$ cat config.mk
export PLATFORM = asap7
export DESIGN_NAME = uart_tx_fifo
export DESIGN_NICKNAME = d
export VERILOG_FILES = /design/src/rtl/uart_tx_fifo.sv
export SDC_FILE = /design/constraint.sdc
export NUM_CORES = 1
export LEC_CHECK = 0
export BUFFER_PORTS_ARGS = -buffer_cell BUFx2_ASAP7_75t_R
export CAP_MARGIN = 20
export CORE_MARGIN = 0.5
export CORE_UTILIZATION = 50
export CORNER = TC
export DETAILED_ROUTE_END_ITERATION = 12
export GPL_TIMING_DRIVEN = 0
export PLACE_DENSITY = 0.79
export SYNTH_ARGS = -nofsm -noshare
export SYNTH_HDL_FRONTEND = slang
export SYNTH_SLANG_ARGS = --single-unit
$ cat constraint.sdc
# times in ps, capacitances in fF
create_clock -name CLK_UART -period 280 [get_ports CLK_UART]
set_input_delay 28 -clock CLK_UART [delete_from_list [all_inputs] [get_ports CLK_UART]]
set_output_delay 28 -clock CLK_UART [all_outputs]
set_load 3 [all_outputs]
$ cat src/rtl/uart_tx_fifo.sv
// uart_tx_fifo: 8N2 UART transmitter fed by a small byte FIFO.
// Queued bytes are sent LSB-first, back-to-back with no idle cell.
module uart_tx_fifo #(
  parameter int CLKS_PER_BIT = 196,
  parameter int STOP_BITS    = 2,
  parameter int FIFO_AW      = 2
) (
  input  logic       CLK_UART,
  input  logic       rst,
  input  logic [7:0] tx_byte,
  input  logic       transmit,
  output logic       tx,
  output logic       is_transmitting,
  output logic       tx_full,
  output logic       tx_empty,
  output logic       tx_done,
  output logic       tx_overflow
);

  localparam int DEPTH = 2 ** FIFO_AW;
  localparam int CW = (CLKS_PER_BIT > 1) ? $clog2(CLKS_PER_BIT) : 1;
  localparam logic [CW-1:0] CYC_MAX = CW'(CLKS_PER_BIT - 1);
  localparam logic STOP_MAX = 1'(STOP_BITS - 1);
  localparam logic [FIFO_AW:0] CNT_FULL = (FIFO_AW + 1)'(DEPTH);

  typedef enum logic [1:0] {
    S_IDLE,
    S_START,
    S_DATA,
    S_STOP
  } state_t;

  state_t             state;
  logic [7:0]         mem [DEPTH];
  logic [FIFO_AW-1:0] wr_ptr;
  logic [FIFO_AW-1:0] rd_ptr;
  logic [FIFO_AW:0]   count;
  logic [FIFO_AW:0]   count_nxt;
  logic [7:0]         shreg;
  logic [7:0]         head;
  logic [CW-1:0]      cyc_cnt;
  logic [2:0]         bit_cnt;
  logic               stop_cnt;
  logic               cell_end;
  logic               frame_end;
  logic               push;
  logic               pop;

  always_comb begin
    cell_end  = (cyc_cnt == '0);
    frame_end = (state == S_STOP) && cell_end && !stop_cnt;
    push      = transmit && !tx_full;
    // A pop either starts from idle or chains onto the end of a frame
    pop       = !tx_empty && ((state == S_IDLE) || frame_end);
    head      = mem[rd_ptr];
    count_nxt = count;
    if (push && !pop)
      count_nxt = count + 1'b1;
    else if (pop && !push)
      count_nxt = count - 1'b1;
  end

  always_ff @(posedge CLK_UART) begin
    if (push && !rst)
      mem[wr_ptr] <= tx_byte;
  end

  always_ff @(posedge CLK_UART) begin
    if (rst) begin
      wr_ptr      <= '0;
      rd_ptr      <= '0;
      count       <= '0;
      tx_full     <= 1'b0;
      tx_empty    <= 1'b1;
      tx_overflow <= 1'b0;
    end else begin
      if (push)
        wr_ptr <= wr_ptr + 1'b1;
      if (pop)
        rd_ptr <= rd_ptr + 1'b1;
      count       <= count_nxt;
      tx_full     <= (count_nxt == CNT_FULL);
      tx_empty    <= (count_nxt == '0);
      tx_overflow <= transmit && tx_full;
    end
  end

  always_ff @(posedge CLK_UART) begin
    if (rst) begin
      state           <= S_IDLE;
      shreg           <= '0;
      cyc_cnt         <= '0;
      bit_cnt         <= '0;
      stop_cnt        <= 1'b0;
      tx              <= 1'b1;
      is_transmitting <= 1'b0;
      tx_done         <= 1'b0;
    end else begin
      tx_done         <= frame_end;
      is_transmitting <= (state != S_IDLE);
      unique case (state)
        S_IDLE: begin
          tx <= 1'b1;
          if (pop) begin
            shreg   <= head;
            cyc_cnt <= CYC_MAX;
            state   <= S_START;
          end
        end
        S_START: begin
          tx <= 1'b0;
          if (cell_end) begin
            bit_cnt <= 3'd7;
            cyc_cnt <= CYC_MAX;
            state   <= S_DATA;
          end else begin
            cyc_cnt <= cyc_cnt - 1'b1;
          end
        end
        S_DATA: begin
          tx <= shreg[0];
          if (cell_end) begin
            cyc_cnt <= CYC_MAX;
            shreg   <= {1'b0, shreg[7:1]};
            if (bit_cnt == '0) begin
              stop_cnt <= STOP_MAX;
              state    <= S_STOP;
            end else begin
              bit_cnt <= bit_cnt - 1'b1;
            end
          end else begin
            cyc_cnt <= cyc_cnt - 1'b1;
          end
        end
        S_STOP: begin
          tx <= 1'b1;
          if (cell_end) begin
            cyc_cnt <= CYC_MAX;
            if (!stop_cnt) begin
              if (pop) begin
                shreg <= head;
                state <= S_START;
              end else begin
                state <= S_IDLE;
              end
            end else begin
              stop_cnt <= 1'b0;
            end
          end else begin
            cyc_cnt <= cyc_cnt - 1'b1;
          end
        end
        default: state <= S_IDLE;
      endcase
    end
  end

endmodule

# Yosys cells after proc, flatten, opt, wreduce, memory -nomap -nowiden
# Memory sizes are Yosys's and may differ from the RTL's. A register that Yosys moved wholly into a read port is not among the register bits.
# Index checks and enable logic that the tools add are counted.
[word_totals] ff_bits=35 ram_bits=32 input_bits=11 out_inout_bits=6 wordCells=92 n_memories=1
[classes] add_sub_neg=6 n_eq_ne=11 n_mux=31 n_reduce_logical=29
[mem_list] memory="mem" words=4 word_bits=8 rd=1 rd_ports_with_merged_regs=1 write_ports=1 line_no="34" text="logic [7:0] mem [DEPTH];"
[op_table] operator="$mux 8" n=6
[op_table] operator="$pmux 8 s3" n=1
[op_table] operator="$mux 2" n=8
[op_table] operator="$pmux 8 s2" n=1
[op_table] operator="$mux 3" n=5
[op_table] operator="$ne 2x2->1 const B" n=7
[op_table] operator="$reduce_and 4->1" n=3
[op_table] operator="$logic_and 1x1->1" n=8
[op_table] operator="$logic_not 8->1" n=1
[op_table] operator="$pmux 2 s4" n=1
[op_table] operator="$sub 8x1->8 const B" n=1
[op_table] operator="$logic_not 1->1" n=6
[op_table] operator="$logic_not 3->1" n=2
[op_table] operator="$mux 1" n=6
[op_table] operator="$pmux 3 s2" n=1
[op_table] operator="$reduce_and 6->1" n=1
[op_table] operator="$reduce_bool 2->1" n=3
[op_table] operator="$sub 3x1->3 const B" n=2
[op_table] operator="$add 2x1->2 const B" n=2
[op_table] operator="$eq 2x2->1 const B" n=2
[op_table] operator="$add 3x1->3 const B" n=1
[op_table] operator="$eq 3x3->1 const B" n=1
[op_table] operator="$pmux 1 s3" n=1
[op_table] operator="$reduce_bool 3->1" n=1
[op_table] operator="other kinds (6)" n=6

# Longest topological paths before layout
# Gate-level depths: netlist (run 1).
[logic_depth] word_depth=9 ltp_mapped=7 depth_no_buf=5

# Worst setup path after synthesis (run 1)
# No wires, ideal clock.
[synth_timing] path_kind="reg2reg" startpoint="register cyc_cnt[1]" endpoint="register shreg[7]" setup_time_ps=17.6 arrival_time_ps=253.9 required_ps=262.4 path_slack_ps=8.5 path_stages_with_launch=7 n_path_buf=1 period_less_slack_ps=271.5 path_cell_list="DFFHQNx1 > AND5x2 > AND5x1 > AO221x2 > BUFx6f > OA211x2 > OA21x2"
[synth_between] elab_chain_cells=9 elab_cells_between_ends=12 cone_classes="2 x eq/ne; 4 x mux; 6 x reduce/logical"
[synth_lines] element="from (decl)" line_no="41" text="logic [CW-1:0] cyc_cnt;"
[synth_lines] element="from (signal assigned)" line_no="117" text="cyc_cnt <= cyc_cnt - 1'b1;"
[synth_lines] element="from (signal assigned)" line_no="132" text="cyc_cnt <= cyc_cnt - 1'b1;"
[synth_lines] element="from (signal assigned)" line_no="150" text="cyc_cnt <= cyc_cnt - 1'b1;"
[synth_lines] element="$logic_not 8->1 *" line_no="50" text="cell_end = (cyc_cnt == '0);"
[synth_lines] element="$logic_and 1x1->1 (2 in series)" line_no="51" text="frame_end = (state == S_STOP) && cell_end && !stop_cnt;"
[synth_lines] element="$logic_or 1x1->1" line_no="54" text="pop = !tx_empty && ((state == S_IDLE) || frame_end);"
[synth_lines] element="$logic_and 1x1->1" line_no="54"
[synth_lines] element="$mux 8 (3 in series)"
[synth_lines] element="$pmux 8 s3"
[synth_lines] element="to (signal assigned)" line_no="124" text="shreg <= {1'b0, shreg[7:1]};"
[synth_lines] element="to (decl)" line_no="39" text="logic [7:0] shreg;"
# Mark *: on every way between the ends. The rest lies on a longest branch, timed or not. The select of a mux whose other input is x is not followed.
# A chain may end at the register's enable or synchronous reset.

# Final worst setup path (run 1)
[layout_timing] startpoint="register cyc_cnt[3]" endpoint="register shreg[7]"
# Same word-level chain as after synthesis.

==> flow_metrics.py, run 1 <==
metrics = {
    "cts": {
        "htree_levels": 3,
        "cts_tree": "built",
        "clockRootBuffer": "BUFx2",
        "cts_buffers": 9,
        "clkTransAtPathRegs_ps": 39,
        "cts.sinks": 69,
        "cts_max_path_buffers": 2,
        "insertion_delay_ps": 67,
    },
    "yosys": {
        "ys_ff_latch": 69,
        "syn_nets": 396,
        "synth_most_common_cell": "DFFHQNx1",
        "synth_common_cells": "DFFHQNx1 (69), NAND2x1 (63), INVx1 (44)",
        "netlist_area_sq_um": 49.2,
        "yosysUniqueCellTypes": 31,
        "syn_avg_cell_area_sq_um": 0.128,
        "syn_inst": 385,
        "yosysWarningCount": 1,
        "seq_area_frac_synth_pct": 40.9,
        "yosysTopAreaCellShare_pct": 40.9,
        "synthFlopType": "DFFHQNx1",
        "synth_area_leaders": "DFFHQNx1 (41%), NAND2x1 (11%), OA21x2 (7.9%)",
        "synth_top_area_cell": "DFFHQNx1",
        "synth-async-reset-ratio_pct": 0,
    },
    "power_and_ir_drop": {
        "power_switching_share_pct": 34.9,
        "p_leak_nw": 48.1,
        "p_switching_w": 0.000508,
        "p_clk_share_pct": 16.0,
        "combPwrFrac_pct": 45.0,
        "seq_power_share_pct": 39.0,
        "internal-power_w": 0.000945,
        "cellPowerDensity_nw_per_um2": 25700,
        "ir_drop_mv": 9.64,
    },
    "routing": {
        "wire_per_inst_um": 1.63,
        "dr.pass1.iters": 3,
        "antenna_left": 0,
        "drt_wl_total_um": 836,
        "dr_total_vias": 3400,
        "viasPerCell": 6.64,
        "drc": 0,
        "drt-initial-drc-count": 104,
    },
    "worst_hold_path": {
        "hold_class": "primary input to flip-flop",
    },
    "finish": {
        "syn2layout_area_growth_pct": 14.9,
        "diodes": 0,
        "drive_above_1_share_pct": 39.8,
        "final_core_util_pct": 59.2,
        "nets": 446,
        "fin_area_sq_um": 56.6,
        "fin_cells": 512,
    },
    "timing": {
        "fin_crit_ps": 278,
        "final_max_slew_viol_count": 0,
        "setup_tns_ps": 0,
        "rsz0062_at_grt": "yes",
        "finalSetupViolations": 0,
        "post-route-period-util_pct": 99.4,
        "tightest_slew_ps": 78.5,
        "setup_ws_ps": 1.72,
        "max_freq_mhz": 3590,
        "hold_violations": 0,
        "maxSlewHeadroom_pct": 75.5,
        "skew_ps": 7.03,
    },
    "worst_setup_path": {
        "crit_top_cell": "AND5x2",
        "worstPathRequired_ps": 335,
        "max_stage_delay_ps": 73,
        "cp_cell_sequence": "AND5x2, AND5x2, AO221x2, BUFx6f, OA211x2, OA21x2",
        "crit_fanout": 8,
        "critPathArrivalTime_ps": 334,
        "cp-end-kind": "flip-flop",
        "setup.worst_path.start_class": "flip-flop",
        "crit_type": "flip-flop to flip-flop",
        "cpMaxStageDelayCell": "DFFHQNx1",
    },
    "floorplan": {
        "die-area_sq_um": 119,
        "core_area_sq_um": 95.5,
        "num_rows": 36,
        "initial_utilization_pct": 51.5,
        "die_width_um": 10.9,
        "io_pins": 17,
        "die_y_um": 10.9,
    },
    "place": {
        "dp_hpwl_um": 574,
        "pre_cts_ws_ps": -8.23,
        "gp_congestion": 0.525,
        "io_buffers": 15,
        "post_dp_cell_area_sq_um": 52.4,
        "dp.cells": 472,
    },
    "global_route": {
        "grt_overflow": 0,
        "grt_pass1_vias": 3243,
        "grt_use_total_pct": 9.05,
        "grt_pass1_wl_um": 1420,
        "grt_start_max_net_pins": 17,
    },
    "outcome": {
        "status": "finished clean",
    },
    "flow_run": {
        "drv_cap": 0,
    },
}
==> worst max-delay path, delay by kind of cell (launching register included) <==
| family | cells | cell delay (ps) |
|---|---|---|
| simple gates | 2 | 97 |
| compound gates | 3 | 74 |
| flops | 1 | 73 |
| buf+inv | 1 | 21 |
==> power by group through the flow <==
| stage | clock, W | sequential (W) | combinational, W |
|---|---|---|---|
| finish | 0.000233 | 0.000566 | 0.000654 |
| CTS | 0.000235 | 0.000567 | 0.000628 |
| detailed placement | 0 | 0.000582 | 0.000607 |
| global placement | 0 | 0.000581 | 0.000602 |
| global route | 0.000244 | 0.000574 | 0.000685 |
| floorplan | 0 | 0.000572 | 0.000549 |
==> flip-flops by register name, indices dropped and copies added, names as in the netlist, named ones only <==
signal	flops
bit_cnt	3
count	3
cyc_cnt	8
is_transmitting	1
mem	32
rd_ptr	2
shreg	8
state	2
stop_cnt	1
tx	1
tx_done	1
tx_empty	1
tx_full	1
tx_overflow	1
wr_ptr	2
==> layout by cell type (no fill, tap or decap), types with 2 or more instances in the layout <==
cell / netlist / layout
XNOR2x2: 4 / 4
NOR2x1: 7 / 7
DFFHQNx1: 69 / 69
OA211x2: 31 / 31
INVx6: 0 / 2
OAI21x1: 6 / 6
NAND2x1: 63 / 63
BUFx3: 2 / 8
AND2x2: 15 / 14
OA21x2: 38 / 38
AO221x1: 2 / 2
BUFx24: 0 / 2
AND5x2: 1 / 2
AOI21x1: 2 / 2
OR4x1: 6 / 6
OR3x1: 21 / 21
AND3x1: 15 / 15
BUFx2: 19 / 61
AO21x1: 17 / 17
INVx1: 44 / 44
AOI211x1: 6 / 6
BUFx6f: 2 / 3
AND4x1: 3 / 3
AND4x2: 2 / 2
OR2x2: 2 / 2
==> metrics by stage <==
stage               power, W  hold WS [ps]
floorplan            0.00112          30.6
detailed placement   0.00119          53.9
global route         0.00150          6.97
CTS                  0.00143          9.41
finish               0.00145          10.4
global placement     0.00118          53.5
==> path summary, 6_finish.rpt <==
| path | startpoint | slack (ps) | end | depth (start not counted) |
|---|---|---|---|---|
| worst max-delay path | cyc_cnt[3]$_SDFFE_PP0P_ | 2 | shreg[7]$_SDFFE_PP0P_ | 6 |
| worst min-delay path | transmit | 10 | tx_overflow$_SDFF_PP0_ | 4 |
| worst max register to register | cyc_cnt[3]$_SDFFE_PP0P_ | 2 | shreg[7]$_SDFFE_PP0P_ | 6 |
| worst min register to register | shreg[0]$_SDFFE_PP0P_ | 61 | tx$_SDFF_PP1_ | 2 |
==> kinds of logic (layout without fill, tap and decap cells) <==
group | after synthesis | after routing | synth area share (%)
AO/OA/AOI/OAI | 108 | 108 | 24.9
XOR/XNOR | 4 | 4 | 1.30
buffers and inverters | 67 | 122 | 7.67
flip-flops | 69 | 69 | 40.9
AND/OR/NAND/NOR | 137 | 137 | 25.3
==> routing by layer <==
| layer | track usage, % | vias to the layer above | routed length [um] |
|---|---|---|---|
| M1 | - | 1416 | - |
| M3 | 19.4 | 113 | 441 |
| M7 | 0 | - | 0 |
| M2 | 19.7 | 1853 | 334 |
| M6 | 0 | 0 | 0 |
| M4 | 2.80 | 18 | 49 |
| M5 | 2.00 | 0 | 11 |
==> final cells by class <==
class	count	area (sq um)
inverters	44	1.92
clock buffers	12	1.60
repair buffers	41	3.15
flip-flops and latches	69	20.1
clock inverters	4	0.408
plain buffers	21	1.71
well taps	72	2.10
fillers	516	39.0
multi-input cells	249	25.6
==> what timing repair did <==
action / CTS / global route
endpoints found under the hold margin: 33 / 0
pin swaps: 2 / 1
gates resized for setup: 2 / 0
endpoints found under the setup margin: 12 / 9
setup buffers: 1 / 6
hold buffers: 19 / 0
gates cloned: 0 / 0
Power figures use the tool's default switching activity.
==> inputs of run 2 (changes only) <==
--- a/config.mk
+++ b/config.mk
@@ -7,6 +7,7 @@
 export LEC_CHECK = 0
 export BUFFER_PORTS_ARGS = -buffer_cell BUFx2_ASAP7_75t_R
 export CAP_MARGIN = 20
+export CORE_ASPECT_RATIO = 1.25
 export CORE_MARGIN = 0.5
 export CORE_UTILIZATION = 50
 export CORNER = TC
==> constraint.sdc (replaced) <==
# times in ps, capacitances in fF
create_clock -name CLK_UART -period 280 [get_ports CLK_UART]
set_input_delay 28 -clock CLK_UART [delete_from_list [all_inputs] [get_ports CLK_UART]]
set_output_delay 28 -clock CLK_UART [all_outputs]
set_load 5 [all_outputs]
==> flow_metrics.py, run 2 (synthesis results as in run 1) <==
metrics = {
    "place": {
        "gp_congestion": 0.567,
        "io_buffers": 15,
        "pre_cts_ws_ps": -6.50,
        "dp_hpwl_um": 591,
        "post_dp_cell_area_sq_um": 52.6,
    },
    "worst_setup_path": {
        "crit_fanout": 10,
        "worstPathRequired_ps": 336,
        "crit_type": "flip-flop to flip-flop",
        "cp-end-kind": "flip-flop",
        "cp_cell_sequence": "BUFx3, INVx1, AND2x2, BUFx2, OR3x1, AO21x1, OA211x2",
        "critPathArrivalTime_ps": 329,
        "setup.worst_path.start_class": "flip-flop",
        "cpMaxStageDelayCell": "DFFHQNx1",
        "max_stage_delay_ps": 52,
    },
    "routing": {
        "drt-initial-drc-count": 71,
        "antenna_left": 0,
        "dr.pass1.iters": 4,
        "viasPerCell": 6.72,
        "wire_per_inst_um": 1.63,
        "drt_wl_total_um": 829,
        "dr_total_vias": 3420,
        "drc": 0,
    },
    "cts": {
        "insertion_delay_ps": 62,
        "cts_buffers": 9,
        "cts.sinks": 69,
        "clockRootBuffer": "BUFx4",
        "clkTransAtPathRegs_ps": 23,
        "cts_tree": "built",
        "htree_levels": 3,
        "cts_max_path_buffers": 2,
    },
    "timing": {
        "final_max_slew_viol_count": 0,
        "rsz0062_at_grt": "no",
        "tightest_slew_ps": 80.6,
        "fin_crit_ps": 273,
        "maxSlewHeadroom_pct": 74.8,
        "max_freq_mhz": 3670,
        "post-route-period-util_pct": 97.4,
        "setup_ws_ps": 7.20,
        "skew_ps": 4.16,
        "finalSetupViolations": 0,
        "hold_violations": 0,
    },
    "finish": {
        "largest_register_ffs": 32,
        "fill_cells": 517,
        "layout.cells.most_common": "DFFHQNx1",
        "fin_area_sq_um": 56.0,
        "final_cell_mix": "DFFHQNx1 (69), NAND2x1 (63), INVx1 (44), BUFx2 (42), OA21x2 (38)",
        "top_regs": "mem (32), cyc_cnt (8), shreg (8)",
        "syn2layout_area_growth_pct": 13.8,
        "drive_above_1_share_pct": 38.2,
        "diodes": 0,
        "top_register": "mem",
        "nets": 435,
    },
    "global_route": {
        "grt_pass1_wl_um": 1410,
        "use_m3_pct": 20.0,
        "m4_usage_pct": 1.90,
        "grt_use_total_pct": 8.98,
        "m2_usage_pct": 18.8,
        "busiest_layer": "M3",
        "grt_pass1_vias": 3253,
        "grt_overflow": 0,
        "grt_start_max_net_pins": 17,
    },
    "worst_hold_path": {
        "hold_class": "primary input to flip-flop",
    },
    "power_and_ir_drop": {
        "cellPowerDensity_nw_per_um2": 26100,
        "ir_drop_mv": 6.54,
        "p_leak_nw": 47.3,
    },
    "outcome": {
        "status": "finished clean",
    },
    "floorplan": {
        "io_pins": 17,
        "core_area_sq_um": 95.1,
        "initial_utilization_pct": 51.8,
        "die-area_sq_um": 119,
        "num_rows": 40,
        "die_y_um": 12.1,
        "die_width_um": 9.87,
    },
    "flow_run": {
        "drv_cap": 0,
    },
}
==> run 2: cell count changes in the layout (fill, tap and decap cells not counted) <==
cell and delta:
INVx5 -1, INVx6 -2, BUFx24 -1, BUFx6f -1
BUFx10 +2, BUFx3 +1, BUFx2 -19, BUFx4 +9
BUFx4f +1
==> run 2: worst paths after layout <==
check	depth (start not counted)	start	to	slack, ps
worst max-delay path	7	state[1]$_SDFFE_PP0P_	shreg[3]$_SDFFE_PP0P_	7
worst min-delay path	3	transmit	tx_overflow$_SDFF_PP0_	3
worst max register to register	7	state[1]$_SDFFE_PP0P_	shreg[3]$_SDFFE_PP0P_	7
worst min register to register	2	shreg[0]$_SDFFE_PP0P_	tx$_SDFF_PP1_	64
==> run 2: final cells by class <==
cell class,instances,area (sq um),area share (%)
inverter,44,1.92,3.43
clock inverter,1,0.0729,0.130
timing repair buffer,31,2.36,4.22
tap,80,2.33,4.16
buffer,20,1.63,2.91
clock buffer,15,2.03,3.62
multi-input combinational,249,25.6,45.6
sequential,69,20.1,35.9
==> run 2: where the power goes <==
group	total (W)	internal (W)	switching, W
sequential	0.000566	0.000484	0.0000817
clock	0.000239	0.000138	0.000101
combinational	0.000658	0.000346	0.000312
==> run 2: timing repair <==
action	CTS	global route
resized for setup	1	1
setup buffers	4	3
hold buffers	9	0
endpoints found under the setup margin	12	6
pin swaps	1	2
hold endpoints to repair	33	0
==> run 2: metrics by stage <==
stage	cells	utilization, %	TNS [ps]	hold WS [ps]	total power, W
2_1_floorplan	385	-	0	30.6	0.00113
3_3_place_gp	480	55.4	-32.0	53.7	0.00119
3_5_place_dp	480	55.4	-37.5	54.3	0.00119
4_1_cts	507	58.6	0	1.39	0.00145
5_1_grt	509	58.9	0	0.0111	0.00151
6_report	509	58.9	0	2.73	0.00146
==> run 2: layer usage <==
layer | routed length, um | up-vias
M2 | 331 | 1878
M7 | 0 | -
M5 | 16 | 0
M4 | 41 | 24
M6 | 0 | 0
M3 | 440 | 124
M1 | - | 1394
==> run 2: critical path: cells and delay by family, from the launching register on <==
kind                   cells  cell delay [ps]
and+or+nand+nor            2               68
AOI/OAI and AO/OA          2               56
buffers and inverters      3               88
DFF                        1               52
==> inputs of run 3 (changes only) <==
--- a/config.mk
+++ b/config.mk
@@ -13,7 +13,7 @@
 export CORNER = TC
 export DETAILED_ROUTE_END_ITERATION = 12
 export GPL_TIMING_DRIVEN = 0
-export PLACE_DENSITY = 0.79
+export PLACE_DENSITY = 0.76
 export SYNTH_ARGS = -nofsm -noshare
 export SYNTH_HDL_FRONTEND = slang
 export SYNTH_SLANG_ARGS = --single-unit
==> constraint.sdc (replaced) <==
# times in ps, capacitances in fF
create_clock -name CLK_UART -period 260 [get_ports CLK_UART]
set_input_delay 26 -clock CLK_UART [delete_from_list [all_inputs] [get_ports CLK_UART]]
set_output_delay 26 -clock CLK_UART [all_outputs]
set_load 5 [all_outputs]
==> flow_metrics.py, run 3 (synthesis results as in run 1) <==
metrics = {
    "global_route": {
        "grt_pass1_wl_um": 1410,
        "grt_overflow": 0,
        "grt_pass1_vias": 3307,
        "grt_start_max_net_pins": 17,
        "busiest_layer": "M3",
        "m2_usage_pct": 18.3,
        "m4_usage_pct": 1.70,
        "grt_use_total_pct": 9.01,
        "use_m3_pct": 20.4,
    },
    "finish": {
        "top_register": "mem",
        "layout.cells.most_common": "DFFHQNx1",
        "syn2layout_area_growth_pct": 15.3,
        "largest_register_ffs": 32,
        "top_regs": "mem (32), cyc_cnt (8), shreg (8)",
        "fill_cells": 498,
        "fin_cells": 516,
        "fin_area_sq_um": 56.8,
        "nets": 443,
        "diodes": 0,
        "drive_above_1_share_pct": 41.1,
        "final_cell_mix": "DFFHQNx1 (68), NAND2x1 (60), INVx1 (42), OA21x2 (38), BUFx2 (35)",
    },
    "place": {
        "io_buffers": 15,
        "gp_congestion": 0.566,
        "dp_hpwl_um": 603,
        "dp.cells": 480,
        "post_dp_cell_area_sq_um": 52.9,
    },
    "cts": {
        "insertion_delay_ps": 61,
        "cts_tree": "built",
        "clockRootBuffer": "BUFx4",
        "cts_max_path_buffers": 2,
        "cts_buffers": 9,
        "clkTransAtPathRegs_ps": 21,
        "htree_levels": 3,
        "cts.sinks": 69,
    },
    "outcome": {
        "violations": "setup timing",
        "status": "complete, but fails checks",
    },
    "power_and_ir_drop": {
        "combPwrFrac_pct": 48.0,
        "power_w": 0.00157,
        "p_leak_nw": 49.0,
        "cellPowerDensity_nw_per_um2": 27700,
        "seq_power_share_pct": 38.7,
        "internal-power_w": 0.00103,
        "power_switching_share_pct": 34.3,
        "p_clk_share_pct": 13.3,
        "ir_drop_mv": 8.70,
        "p_switching_w": 0.000539,
    },
    "worst_setup_path": {
        "r2r_end": "shreg[7]$_SDFFE_PP0P_",
        "cp-end-kind": "flip-flop",
        "worstPathRequired_ps": 310,
        "crit_type": "flip-flop to flip-flop",
        "setup.worst_path.start_class": "flip-flop",
        "ff2ff_path_depth": 6,
        "crit_fanout": 8,
        "timing.rr.start": "cyc_cnt[6]$_SDFFE_PP0P_",
        "critPathArrivalTime_ps": 312,
        "rrSetupSlack_ps": -2,
    },
    "timing": {
        "setup_ws_ps": -2.33,
        "maxSlewHeadroom_pct": 74.5,
        "skew_ps": 3.71,
        "fin_crit_ps": 262,
        "hold_violations": 0,
        "max_freq_mhz": 3810,
        "final_max_slew_viol_count": 0,
        "tightest_slew_ps": 81.7,
        "finalSetupViolations": 3,
        "post-route-period-util_pct": 101,
        "rsz0062_at_grt": "yes",
    },
    "floorplan": {
        "die_width_um": 9.87,
        "io_pins": 17,
        "initial_utilization_pct": 51.8,
        "core_area_sq_um": 95.1,
        "num_rows": 40,
        "die-area_sq_um": 119,
        "die_y_um": 12.1,
    },
    "worst_hold_path": {
        "hold_class": "primary input to flip-flop",
        "hp-start": "transmit",
        "hold_end": "tx_overflow$_SDFF_PP0_",
        "whs_path_depth": 3,
    },
    "routing": {
        "viasPerCell": 6.57,
        "dr.pass1.iters": 4,
        "drc": 0,
        "drt-initial-drc-count": 74,
        "dr_total_vias": 3390,
        "drt_wl_total_um": 828,
        "antenna_left": 0,
        "wire_per_inst_um": 1.60,
    },
    "flow_run": {
        "drv_cap": 0,
    },
}
==> run 3: metal layers <==
metal	up-vias	wire length (um)
M7	-	0
M6	0	0
M5	0	18
M4	22	35
M3	111	457
M2	1848	317
M1	1409	-
==> run 3: final cells by class <==
class / count / area, sq um / area share, %
inverters: 44 / 1.95 / 3.44
well taps: 80 / 2.33 / 4.11
repair buffers: 40 / 3.21 / 5.65
multi-input cells: 249 / 25.8 / 45.5
plain buffers: 19 / 1.71 / 3.00
clock buffers: 15 / 1.62 / 2.85
flip-flops and latches: 69 / 20.1 / 35.5
==> run 3: power groups by stage <==
stage / combinational [W] / clock, W / sequential [W]
global route: 0.000789 / 0.000220 / 0.000617
detailed placement: 0.000666 / 0 / 0.000627
floorplan: 0.000602 / 0 / 0.000617
global placement: 0.000658 / 0 / 0.000626
finish: 0.000756 / 0.000210 / 0.000608
CTS: 0.000729 / 0.000211 / 0.000610
==> run 3: stage by stage <==
| stage | utilization (%) | hold WS (ps) | setup WS, ps | setup TNS (ps) |
|---|---|---|---|---|
| 2_1_floorplan | - | 28.6 | -7.10 | -20.3 |
| 3_3_place_gp | 55.6 | 50.8 | -21.1 | -358 |
| 3_5_place_dp | 55.6 | 51.5 | -23.9 | -435 |
| 4_1_cts | 59.2 | 3.15 | -5.62 | -11.4 |
| 5_1_grt | 59.7 | 2.09 | -6.10 | -35.6 |
| 6_report | 59.7 | 4.05 | -2.33 | -4.34 |
==> run 3: worst max-delay path, cell delays in order (launching register included) <==
cell and delay, ps:
DFFHQNx1 64, AND3x2 45, AND5x2 46, AO221x2 26, BUFx6f 20, OA211x2 27, OA21x2 20
==> run 3: how the worst max path moves through the flow <==
stage                            start                    end  slack [ps]  cells after the start
2_1_floorplan  cyc_cnt[0]$_SDFFE_PP0P_  shreg[7]$_SDFFE_PP0P_          -7                      7
3_3_place_gp        tx_full$_SDFF_PP0_    mem[3][5]$_DFFE_PP_         -21                      7
3_5_place_dp   cyc_cnt[0]$_SDFFE_PP0P_  shreg[7]$_SDFFE_PP0P_         -24                      7
4_1_cts        cyc_cnt[0]$_SDFFE_PP0P_  shreg[7]$_SDFFE_PP0P_          -6                      7
5_1_grt        cyc_cnt[6]$_SDFFE_PP0P_  shreg[7]$_SDFFE_PP0P_          -6                      6
6_report       cyc_cnt[6]$_SDFFE_PP0P_  shreg[7]$_SDFFE_PP0P_          -2                      6
==> run 3: repair_timing <==
item                       CTS  global route
hold endpoints to repair    33             0
pin swaps                    1             3
hold buffers                 9             0
cloned                       0             0
gates resized for setup     15             5
setup endpoints to repair   39            20
setup buffers                9             7
